===== src/rtl/txline_arbiter_pkg.sv =====
// Shared definitions for the txline arbiter: line terminators and arbiter state encoding.
package txline_arbiter_pkg;

  localparam logic [7:0] CHAR_LF = 8'h0a;
  localparam logic [7:0] CHAR_CR = 8'h0d;

  typedef enum logic {
    ST_IDLE    = 1'b0,
    ST_GRANTED = 1'b1
  } arb_state_e;

  // A line ends on either LF or CR.
  function automatic logic is_eol(input logic [7:0] b);
    return (b == CHAR_LF) || (b == CHAR_CR);
  endfunction

endpackage


===== src/rtl/txline_arbiter_if.sv =====
// Requester-side and txuart-side signals of the line arbiter.
interface txline_arbiter_if #(
  parameter int unsigned NREQ = 4
) ();

  logic [NREQ-1:0]   i_stb;
  logic [8*NREQ-1:0] i_data;
  logic [NREQ-1:0]   o_busy;
  logic              o_tx_stb;
  logic [7:0]        o_tx_data;
  logic              i_tx_busy;
  logic [NREQ-1:0]   o_grant;

  modport slave (
    input  i_stb, i_data, i_tx_busy,
    output o_busy, o_tx_stb, o_tx_data, o_grant
  );

  modport master (
    output i_stb, i_data, i_tx_busy,
    input  o_busy, o_tx_stb, o_tx_data, o_grant
  );

endinterface


===== src/rtl/txline_arbiter_rr_pick.sv =====
// Round-robin picker: first set request at or after ptr_i, wrapping modulo N.
module rr_pick #(
  parameter int unsigned N = 4
) (
  input  logic [N-1:0]         req_i,
  input  logic [$clog2(N)-1:0] ptr_i,
  output logic [N-1:0]         pick_o,
  output logic                 valid_o
);

  localparam int unsigned PW = $clog2(N);

  int unsigned k;

  always_comb begin
    pick_o  = '0;
    valid_o = 1'b0;
    k       = 0;
    for (int unsigned i = 0; i < N; i++) begin
      k = (32'(ptr_i) + i) % N;
      if (!valid_o && req_i[PW'(k)]) begin
        pick_o[PW'(k)] = 1'b1;
        valid_o        = 1'b1;
      end
    end
  end

endmodule


===== src/rtl/txline_arbiter.sv =====
// Shares one txuart between NREQ byte streams at line granularity; an owner
// keeps the transmitter until LF/CR, MAXLINE bytes, or an idle timeout.
module txline_arbiter
  import txline_arbiter_pkg::*;
#(
  parameter int unsigned NREQ         = 4,
  parameter int unsigned MAXLINE      = 80,
  parameter int unsigned IDLE_TIMEOUT = 4096
) (
  input logic            i_clk,
  input logic            i_reset,
  txline_arbiter_if.slave bus
);

  localparam int unsigned PW = $clog2(NREQ);
  localparam int unsigned BW = $clog2(MAXLINE + 1);
  localparam int unsigned IW = $clog2(IDLE_TIMEOUT + 1);

  arb_state_e      state_q;
  logic [NREQ-1:0] grant_q;
  logic [PW-1:0]   gidx_q;
  logic [PW-1:0]   rr_q;
  logic [BW-1:0]   bcnt_q, bcnt_d;
  logic [IW-1:0]   icnt_q, icnt_d;

  logic [NREQ-1:0] pick;
  logic            pick_valid;
  logic [PW-1:0]   pick_idx;
  logic            granted;
  logic            cur_stb;
  logic [7:0]      cur_data;
  logic            xfer;
  logic            rel_c;
  logic [PW-1:0]   rr_next;
  logic [NREQ-1:0] busy_c;

  rr_pick #(.N(NREQ)) u_pick (
    .req_i  (bus.i_stb),
    .ptr_i  (rr_q),
    .pick_o (pick),
    .valid_o(pick_valid)
  );

  always_comb begin
    pick_idx = '0;
    for (int unsigned i = 0; i < NREQ; i++) begin
      if (pick[i]) pick_idx = PW'(i);
    end
  end

  // Owner's byte stream, selected by the registered grant index.
  always_comb begin
    cur_stb  = 1'b0;
    cur_data = '0;
    for (int unsigned i = 0; i < NREQ; i++) begin
      if (gidx_q == PW'(i)) begin
        cur_stb  = bus.i_stb[i];
        cur_data = bus.i_data[8*i +: 8];
      end
    end
  end

  assign granted = (state_q == ST_GRANTED);
  assign xfer    = granted && cur_stb && !bus.i_tx_busy;
  assign rr_next = (gidx_q == PW'(NREQ - 1)) ? '0 : gidx_q + PW'(1);

  always_comb begin
    bcnt_d = bcnt_q;
    icnt_d = icnt_q;
    if (xfer) begin
      bcnt_d = (bcnt_q == BW'(MAXLINE)) ? bcnt_q : bcnt_q + BW'(1);
      icnt_d = '0;
    end else if (icnt_q != IW'(IDLE_TIMEOUT)) begin
      icnt_d = icnt_q + IW'(1);
    end
  end

  // Coincident causes collapse into a single release.
  assign rel_c = (xfer && (is_eol(cur_data) || (bcnt_d == BW'(MAXLINE))))
              || (granted && !xfer && (icnt_d == IW'(IDLE_TIMEOUT)));

  always_ff @(posedge i_clk) begin
    if (i_reset) begin
      state_q <= ST_IDLE;
      grant_q <= '0;
      gidx_q  <= '0;
      rr_q    <= '0;
      bcnt_q  <= '0;
      icnt_q  <= '0;
    end else begin
      case (state_q)
        ST_IDLE: begin
          if (pick_valid) begin
            state_q <= ST_GRANTED;
            grant_q <= pick;
            gidx_q  <= pick_idx;
          end
        end
        ST_GRANTED: begin
          if (rel_c) begin
            state_q <= ST_IDLE;
            grant_q <= '0;
            rr_q    <= rr_next;
            bcnt_q  <= '0;
            icnt_q  <= '0;
          end else begin
            bcnt_q <= bcnt_d;
            icnt_q <= icnt_d;
          end
        end
        default: state_q <= ST_IDLE;
      endcase
    end
  end

  always_comb begin
    busy_c = '1;
    if (granted) busy_c[gidx_q] = bus.i_tx_busy;
  end

  assign bus.o_busy    = busy_c;
  assign bus.o_grant   = grant_q;
  assign bus.o_tx_stb  = granted && cur_stb;
  assign bus.o_tx_data = granted ? cur_data : 8'h00;

endmodule


===== src/flat_wrapper.sv =====
// flat-port wrapper written by rule: the top's interface ports become plain ports
module txline_arbiter_flat import txline_arbiter_pkg::*;
#(
  parameter int unsigned NREQ         = 4,
  parameter int unsigned MAXLINE      = 80,
  parameter int unsigned IDLE_TIMEOUT = 4096
)
  (i_clk, i_reset, bus_i_stb, bus_i_data, bus_i_tx_busy, bus_o_busy, bus_o_tx_stb, bus_o_tx_data, bus_o_grant);
  txline_arbiter_if #(.NREQ(NREQ)) bus_i ();
  input logic i_clk;
  input logic i_reset;
  input wire logic [$bits(bus_i.i_stb)-1:0] bus_i_stb;
  input wire logic [$bits(bus_i.i_data)-1:0] bus_i_data;
  input wire logic [$bits(bus_i.i_tx_busy)-1:0] bus_i_tx_busy;
  output wire logic [$bits(bus_i.o_busy)-1:0] bus_o_busy;
  output wire logic [$bits(bus_i.o_tx_stb)-1:0] bus_o_tx_stb;
  output wire logic [$bits(bus_i.o_tx_data)-1:0] bus_o_tx_data;
  output wire logic [$bits(bus_i.o_grant)-1:0] bus_o_grant;
  assign bus_i.i_stb = bus_i_stb;
  assign bus_i.i_data = bus_i_data;
  assign bus_i.i_tx_busy = bus_i_tx_busy;
  assign bus_o_busy = bus_i.o_busy;
  assign bus_o_tx_stb = bus_i.o_tx_stb;
  assign bus_o_tx_data = bus_i.o_tx_data;
  assign bus_o_grant = bus_i.o_grant;
  txline_arbiter #(.NREQ(NREQ), .MAXLINE(MAXLINE), .IDLE_TIMEOUT(IDLE_TIMEOUT)) u_core (.i_clk(i_clk), .i_reset(i_reset), .bus(bus_i));
endmodule

===== config.mk =====
export PLATFORM = ihp-sg13g2
export DESIGN_NAME = txline_arbiter_flat
export DESIGN_NICKNAME = d
export VERILOG_FILES = /design/src/rtl/txline_arbiter_pkg.sv /design/src/rtl/txline_arbiter_if.sv /design/src/rtl/txline_arbiter_rr_pick.sv /design/src/rtl/txline_arbiter.sv /design/src/flat_wrapper.sv
export SDC_FILE = /design/constraint.sdc
export NUM_CORES = 1
export LEC_CHECK = 0
export ABC_AREA = 1
export BUFFER_PORTS_ARGS = -buffer_cell sg13g2_buf_2
export CAP_MARGIN = 20
export CORE_UTILIZATION = 25
export CTS_BUF_LIST = sg13g2_buf_8 sg13g2_buf_16
export DETAILED_ROUTE_END_ITERATION = 10
export PLACE_DENSITY = 0.42
export SKIP_LAST_GASP = 1
export SLEW_MARGIN = 40
export SYNTH_ARGS = -nofsm -noshare
export SYNTH_HDL_FRONTEND = slang
export SYNTH_SLANG_ARGS = --single-unit

===== constraint.sdc =====
create_clock -name i_clk -period 1.6 [get_ports i_clk]
set_input_delay 0.24 -clock i_clk [delete_from_list [all_inputs] [get_ports i_clk]]
set_output_delay 0.24 -clock i_clk [all_outputs]
set_load 0.02 [all_outputs]

# --- Word level (Yosys, flattened, before mapping) ---
# Index checks and enable logic that the tools add are counted.
classes:
  n_addsub: 6
  n_lt_le_gt_ge: 10
  n_eq_ne: 11
  muxes: 52
  bitwise: 6
  n_reduce_logical: 25
ops:
  columns: ["op", "count"]
  rows:
  - ["8-bit 2-to-1 mux", 5]
  - ["13-bit 2-to-1 mux", 3]
  - ["4-bit 2-to-1 mux", 7]
  - ["7-bit 2-to-1 mux", 3]
  - ["1-bit 2-to-1 mux", 20]
  - ["8-bit by 4-bit equality test with 1-bit output (second input constant)", 2]
  - ["4-bit OR", 4]
  - ["2-bit by 3-bit < comparator with 1-bit output (second input constant)", 5]
  - ["7-bit equality test (second input constant)", 2]
  - ["13-bit by 1-bit adder with 13-bit output (second input constant)", 1]
  - ["13-bit equality test (second input constant)", 1]
  - ["1-bit logical AND", 13]
  - ["13-bit != test (second input constant)", 1]
  - ["1-bit demux with 2-bit select", 5]
  - ["2-bit by 1-bit greater-or-equal comparator with 1-bit output (second input constant)", 5]
  - ["1-bit binary-select mux with 2-bit select", 4]
  - ["4-bit case mux with 2 select lines", 1]
  - ["7-bit by 1-bit adder with 7-bit output (second input constant)", 1]
  - ["2-bit 2-to-1 mux", 3]
  - ["2-bit AND reduction", 3]
  - ["1-bit logical NOT", 5]
  - ["2-bit by 1-bit adder with 2-bit output (second input constant)", 2]
  - ["2-bit adder (second input constant)", 2]
  - ["2-bit equality test (second input constant)", 2]
  - ["other kinds (8)", 10]
totals:
  register_bits: 29

# --- Longest topological paths before layout ---
# Gate-level depths: netlist (run 1).
depth:
  depth_word: 15
  depth_mapped: 18
  ltp_nobuf: 18

# --- Hierarchy ---
# A second synthesis (run 1) with hierarchy kept.
unflattened:
  hier_cells: 359
  area_unflattened_um2: 4310.6
modules_own_cells:
  columns: ["module", "n_inst", "cells_each", "area_per_inst_um2", "seq_area_each_um2"]
  rows:
  - ["txline_arbiter", 1, 289, 3679.1, 1420.7]
  - ["rr_pick", 1, 70, 631.4, 0.0]

# --- Worst setup path after synthesis (run 1) ---
# OpenSTA, ideal clock, no wires.
synth_timing:
  path_kind: "reg2reg"
  from: "register u_core.icnt_q[1]"
  to: "register u_core.grant_q[0] (netlist: u_core.bus.o_grant[0])"
  setup_time_ns: 0.120
  t_arrival_ns: 1.565
  required_time_ns: 1.480
  path_slack_ns: -0.085
  path_stages_with_launch: 13
  cell_sequence: "dfrbpq_1 nand3_1 nor3_2 nand4_1 nor2_2 nand3_1 nand3_1 nor2b_1 nand3_1 nand2_2 nor2_2 nand2_1 nor2b_1"
synth_via:
  elab_chain_len: 8
  word_cells_on_any_way: 9
  cone_classes: "add/sub: 1; eq/ne: 3; mux: 2; reduce/logical: 3"
synth_rtl:
  columns: ["item", "line", "rtl"]
  rows:
  - ["from (decl)", "txline_arbiter.sv:24", "logic [IW-1:0] icnt_q, icnt_d;"]
  - ["from (signal assigned)", "txline_arbiter.sv:108", "icnt_q <= icnt_d;"]
  - ["13-bit by 1-bit adder with 13-bit output or 13-bit != test (tied branches)", "txline_arbiter.sv:74, txline_arbiter.sv:73", null]
  - ["13-bit 2-to-1 mux (*)", "txline_arbiter.sv:73", "end else if (icnt_q != IW'(IDLE_TIMEOUT)) begin"]
  - ["13-bit 2-to-1 mux (*)", "txline_arbiter.sv:70", "if (xfer) begin"]
  - ["13-bit equality test (*)", "txline_arbiter.sv:80", "|| (granted && !xfer && (icnt_d == IW'(IDLE_TIMEOUT)));"]
  - ["1-bit logical AND (*)", "txline_arbiter.sv:80", null]
  - ["1-bit logical OR (*)", "txline_arbiter.sv:80", null]
  - ["2-bit != test (no source line) (*)", null, null]
  - ["2-bit AND reduction (no source line) (*)", null, null]
  - ["to (signal assigned)", "txline_arbiter.sv:95", "grant_q <= pick;"]
  - ["to (decl)", "txline_arbiter.sv:20", "logic [NREQ-1:0] grant_q;"]
# Every way passes the cells marked *; elsewhere a longest branch is shown, timed or not.
# A chain may end at the register's enable or synchronous reset.

# --- Final worst setup path (run 1) ---
layout_timing:
  from: "register u_core.icnt_q[1]"
  to: "register u_core.grant_q[3] (netlist: u_core.bus.o_grant[3])"
# Same word-level chain as after synthesis.

==> results of run 1 <==
## worst min path at each step
stage	to	depth (start not counted)	slack, ns	from
finish	u_core.gidx_q[0]	2	0.26	i_reset
global route	u_core.gidx_q[0]	2	0.27	i_reset
CTS	u_core.gidx_q[0]	2	0.27	i_reset
detailed placement	u_core.icnt_q[8]	2	0.31	u_core.icnt_q[8]
global placement	u_core.icnt_q[8]	2	0.31	u_core.icnt_q[8]
floorplan	u_core.icnt_q[8]	2	0.28	u_core.icnt_q[8]
## layout make-up
cell class | instances | area [um^2] | share of cell area (%)
tie | 29 | 210 | 3.70
clock inverter | 7 | 38.1 | 0.670
inverter | 38 | 220 | 3.86
timing repair buffer | 158 | 1270 | 22.3
clock buffer | 9 | 212 | 3.74
sequential | 29 | 1430 | 25.1
multi-input combinational | 254 | 2310 | 40.6
## placed cells by master (no fill, tap or decap), types with 3 or more instances in the layout
cell type,n
nand2_2,6
inv_2,4
a21oi_1,15
o21ai_1,19
buf_2,62
nor2_2,10
xnor2_1,7
nand2b_1,8
tiehi,29
buf_8,9
and2_1,9
dfrbpq_1,25
nor2b_1,8
nor3_2,4
and3_1,3
inv_1,40
nand4_1,5
nand3_1,20
nor4_1,4
dfrbpq_2,4
nor3_1,7
a22oi_1,17
nand2_1,61
nor2_1,42
buf_1,95
## state kept, by name (all words and copies together) (netlist names)
name	flops
u_core.granted	1
u_core.icnt_q	13
u_core.bus.o_grant	4
u_core.bcnt_q	7
u_core.gidx_q	2
u_core.rr_q	2
## power by group through the flow
stage               Clock (mW)  Sequential, mW  Combinational (mW)
finish                   0.661            1.02               0.278
CTS                      0.680            1.02               0.279
floorplan                    0            1.03               0.141
global route             0.721            1.02               0.314
detailed placement           0            1.03               0.276
global placement             0            1.03               0.276
## per-stage QoR
| stage | hold WS (ns) | util [%] | setup TNS [ns] | worst slack [ns] | cell area [um^2] |
|---|---|---|---|---|---|
| 2_1_floorplan | 0.278 | - | -0.307 | -0.0588 | 4160 |
| 3_5_place_dp | 0.314 | 34.9 | -2.30 | -0.206 | 5290 |
| 6_report | 0.262 | 37.5 | -0.636 | -0.0754 | 5680 |
| 3_3_place_gp | 0.312 | 34.9 | -1.94 | -0.168 | 5290 |
| 4_1_cts | 0.266 | 37.2 | -0.633 | -0.0749 | 5640 |
| 5_1_grt | 0.270 | 37.5 | -3.67 | -0.297 | 5680 |
## repair_timing
item                                    CTS  global route
hold buffers                              0             0
pin swaps                                 2             3
setup buffers                             9             4
endpoints found under the setup margin   14            18
gates resized for setup                   8            11
hold endpoints to repair                  0             0
## worst register-to-register path, stage delays in order (launching register included)
cell,delay [ns]
dfrbpq_2,0.18
nand3_1,0.12
nor3_2,0.11
nand4_1,0.11
buf_2,0.13
nor2_2,0.09
nand3_1,0.12
nand2b_1,0.06
nand3_1,0.10
nand3_1,0.08
buf_4,0.11
nand2_2,0.10
nor2_2,0.12
nand2_1,0.07
nor2b_1,0.07
## per-layer routing
metal | vias to the layer above | routed length, um | track usage (%) | part of all wire [%]
Metal1 | 1467 | - | - | -
Metal2 | 1090 | 5380 | 13.2 | 53
Metal3 | 20 | 4570 | 9.28 | 45
Metal4 | 0 | 148 | 0 | 1.5
Metal5 | - | 0 | 0 | 0
## cells by family after synthesis
| family | synth area share (%) |
|---|---|
| other cells | 0.184 |
| compound gates | 13.9 |
| flops | 36.0 |
| buf+inv | 6.85 |
| simple gates | 39.7 |
| xor+xnor | 3.31 |
==> results.cfg, run 1 <==
[outcome]
status = finished, violations left
violations = setup timing

[timing]
clock_skew_ns = 0.00313
hold_violations = 0
drv_fanout = 0
timing.final.crit_share_pct = 105
grt_setup_unrepaired = true
worstMarginPinSlew_ns = 0.408
period_needed_ns = 1.68
setup_violations = 13
fmax_ghz = 0.597
setup_slack_ns = -0.0754
slew_headroom_pct = 83.7
finalMaxSlewViolations = 0

[power_and_ir_drop]
finalPower_mw = 1.96
power_frac_seq_pct = 52.0
p_sw_share_pct = 20.4
p_int_mw = 1.56
pwr-share-clk_pct = 33.8
leakage_nw = 603
power_density_nw_per_um2 = 344
ir_drop_mv = 9.15
p_sw_mw = 0.400
comb_power_share_pct = 14.2

[route]
drt_iter0_drc = 94
routedWlPerCell_um = 19.3
drc = 0
antenna_left = 0
first_pass_iters = 4
viasPerCell = 4.92
wl_mm = 10.1
vias = 2577

[synth]
yosysSeqAreaShare_pct = 36.0
yosysTopAreaCell = dfrbpq_1
synth_top_area_share_pct = 36.0
netlist_area_um2 = 3940
yosysUniqueCellTypes = 30
yosys-top-cells-count = nand2_1, nor2_1, inv_1
yosysMostFrequentCell = nand2_1
syn_area_per_cell_um2 = 12.0
synthTopCellsByArea = dfrbpq_1, nand2_1, nor2_1
synthFlopType = dfrbpq_1
yosys_register_bits = 29
syn_inst = 328
yosysWarnings = 1

[placement]
hpwl_mm = 8.43
dpl.cell_count = 498
portBuffers = 55
gp_congestion = 0.565

[cells_and_area]
antenna_cells = 0
drive_gt1_share_pct = 19.7
nets = 558
instances_no_fill = 524
fill_cells = 1059
area_growth_syn_to_layout_pct = 44.1

[clock_tree]
clk_path_buf_depth = 2
cts.sinks = 29
cts_root_buf = buf_8
ctsHtreeMaxLevel = 3
cts_buffers = 9
clock_latency_ns = 0.17
cts_tree = built
clk_pin_slew_ns = 0.03

[critical_path]
worst-path-buf-inv = 2
crit_cells = 14
reg2reg_depth = 14
end_kind = flop
reg2reg_from = u_core.icnt_q[1]
cpMostUsedCell = nand3_1
start_kind = flop
worstPathCellList = nand3_1, nor3_2, nand4_1, buf_2, nor2_2, nand3_1, nand2b_1, nand3_1, nand3_1, buf_4, nand2_2, nor2_2, nand2_1, nor2b_1
r2r_slack_ns = -0.08
cp-startpoint = u_core.icnt_q[1]
r2r_end = u_core.bus.o_grant[3]
worstSetupEndpoint = u_core.bus.o_grant[3]
cp_slowest_cell = dfrbpq_2
cp.arrival_ns = 1.73
critPathMaxStageDelay_ns = 0.18
required_ns = 1.66
path_max_fanout = 5
worstSetupPathType = reg -> reg
critPathTopFamily = simple AND/OR/NAND/NOR gates

[die]
core_area_um2 = 15200
start_util_pct = 26.0
io_pins = 56
dieArea_um2 = 25800
die_h_um = 161
die_w_um = 161
num_rows = 32
nWellTaps = 0

[grt]
grt_antenna_before_repair = 0
gr-total-overflow = 0
grt_pass1_wl_mm = 16.3
track_usage_pct = 5.50
grt_max_degree = 9
first_global_vias = 2716

[min_path]
worstHoldPathType = in -> reg

[job]
maxCapViolCount = 0
No activity file was read; power rests on OpenSTA's default activity.
==> run 2: changes to the inputs <==
--- a/config.mk
+++ b/config.mk
@@ -10,6 +10,7 @@
 export CAP_MARGIN = 20
 export CORE_UTILIZATION = 25
 export CTS_BUF_LIST = sg13g2_buf_8 sg13g2_buf_16
+export CTS_CLUSTER_SIZE = 8
 export DETAILED_ROUTE_END_ITERATION = 10
 export PLACE_DENSITY = 0.42
 export SKIP_LAST_GASP = 1
@@ -17,3 +18,4 @@
 export SYNTH_ARGS = -nofsm -noshare
 export SYNTH_HDL_FRONTEND = slang
 export SYNTH_SLANG_ARGS = --single-unit
+export TNS_END_PERCENT = 50
==> results.cfg, run 2 (same netlist as run 1, synthesis figures left out) <==
[outcome]
violations = setup timing
status = finished, violations left

[timing]
finalMaxSlewViolations = 0
drv_fanout = 0
hold_violations = 0
slew_headroom_pct = 83.6
period_needed_ns = 1.70
timing.final.crit_share_pct = 106
setup_slack_ns = -0.0976
fmax_ghz = 0.589
holdWs_ns = 0.262
grt_setup_unrepaired = true
worstMarginPinSlew_ns = 0.410
clock_skew_ns = 0.00312
fin_tns_setup_ns = -0.994
setup_violations = 15

[power_and_ir_drop]
power_density_nw_per_um2 = 344
leakage_nw = 602
ir_drop_mv = 9.17
finalPower_mw = 1.96

[placement]
portBuffers = 55
gp_congestion = 0.565
pre_cts_ws_ns = -0.206
hpwl_mm = 8.43

[route]
viasPerCell = 4.93
antenna_left = 0
wl_metal4_um = 114
wl_mm = 10.1
routedWlPerCell_um = 19.2
top_layer_used = Metal4
drc = 0
drt_iter0_drc = 79
vias = 2597
first_pass_iters = 4
dr_wl_metal3_mm = 4.57
metal2Wirelength_mm = 5.42

[die]
core_area_um2 = 15200
start_util_pct = 26.0
dieArea_um2 = 25800
die_h_um = 161
nWellTaps = 0
io_pins = 56
die_w_um = 161
num_rows = 32

[grt]
track_usage_pct = 5.50
gr-total-overflow = 0
grt_antenna_before_repair = 0
grt_max_degree = 9
first_global_vias = 2718
grt_pass1_wl_mm = 16.3

[clock_tree]
clk_pin_slew_ns = 0.03
cts_root_buf = buf_8
clock_latency_ns = 0.17
cts_hold_buf = 0
cts.sinks = 29
cts_tree = built
ctsHtreeMaxLevel = 3
clk_path_buf_depth = 2
cts_buffers = 9

[critical_path]
required_ns = 1.66
cp.arrival_ns = 1.75
path_max_fanout = 5
end_kind = flop
start_kind = flop
worstSetupPathType = reg -> reg

[cells_and_area]
mostFrequentLayoutCell = buf_1
area_growth_syn_to_layout_pct = 44.1
nets = 561
antenna_cells = 0
drive_gt1_share_pct = 18.2
final_cell_mix = buf_1, nand2_1, buf_2, nor2_1, inv_1
regMostFlops = u_core.icnt_q
largest_register_ff_count = 13
fill_cells = 1060

[job]
maxCapViolCount = 0

[min_path]
worstHoldPathType = in -> reg
-- run 2: cell count changes in the layout (fill, tap and decap cells not counted), sizes merged --
| cell | previous run | this run |
|---|---|---|
| buf | 167 | 170 |
-- run 2: worst max-delay path, cell delays in order (launching register included) --
cell,delay [ns]
dfrbpq_2,0.18
nand3_1,0.12
nor3_2,0.11
nand4_1,0.11
buf_2,0.13
nor2_2,0.09
nand3_1,0.12
nand2b_1,0.07
nand3_1,0.11
nand3_1,0.08
buf_4,0.11
nand2_2,0.10
nor2_2,0.12
nand2_1,0.07
nor2b_1,0.07
-- run 2: timing repair --
action	in CTS	in global routing
pin swaps	2	0
setup endpoints to repair	14	18
hold endpoints to repair	0	0
gates cloned	0	0
resized for setup	7	5
setup buffers	9	4
-- run 2: final timing paths --
| path | startpoint | endpoint | slack [ns] | cells after the start |
|---|---|---|---|---|
| worst min register to register | u_core.icnt_q[8] | u_core.icnt_q[8] | 0.31 | 2 |
| worst min-delay path | i_reset | u_core.gidx_q[0] | 0.26 | 2 |
| worst max-delay path | u_core.icnt_q[1] | u_core.bus.o_grant[3] | -0.1 | 14 |
| worst max register to register | u_core.icnt_q[1] | u_core.bus.o_grant[3] | -0.1 | 14 |
-- run 2: power breakdown --
group          internal, mW  total [mW]  switching (mW)
sequential             1.01        1.02         0.00933
combinational         0.123       0.276           0.154
clock                 0.425       0.661           0.236
-- run 2: metal layers --
layer	global-route usage (%)	vias to the layer above
Metal5	0	-
Metal3	9.28	25
Metal1	-	1474
Metal4	0	0
Metal2	13.2	1098
-- run 2: through the flow --
| stage | util [%] | cells | area, um^2 |
|---|---|---|---|
| 2_1_floorplan | - | 356 | 4160 |
| 3_3_place_gp | 34.9 | 498 | 5290 |
| 3_5_place_dp | 34.9 | 498 | 5290 |
| 4_1_cts | 37.2 | 523 | 5640 |
| 5_1_grt | 37.5 | 527 | 5680 |
| 6_report | 37.5 | 527 | 5680 |
-- run 2: final cells by class --
| class | instances | area [um^2] | area share (%) |
|---|---|---|---|
| multi-input combinational | 254 | 2290 | 40.3 |
| inverter | 38 | 216 | 3.80 |
| timing repair buffer | 161 | 1290 | 22.6 |
| clock buffer | 9 | 212 | 3.73 |
| sequential | 29 | 1430 | 25.1 |
| clock inverter | 7 | 38.1 | 0.670 |
| tie | 29 | 210 | 3.70 |
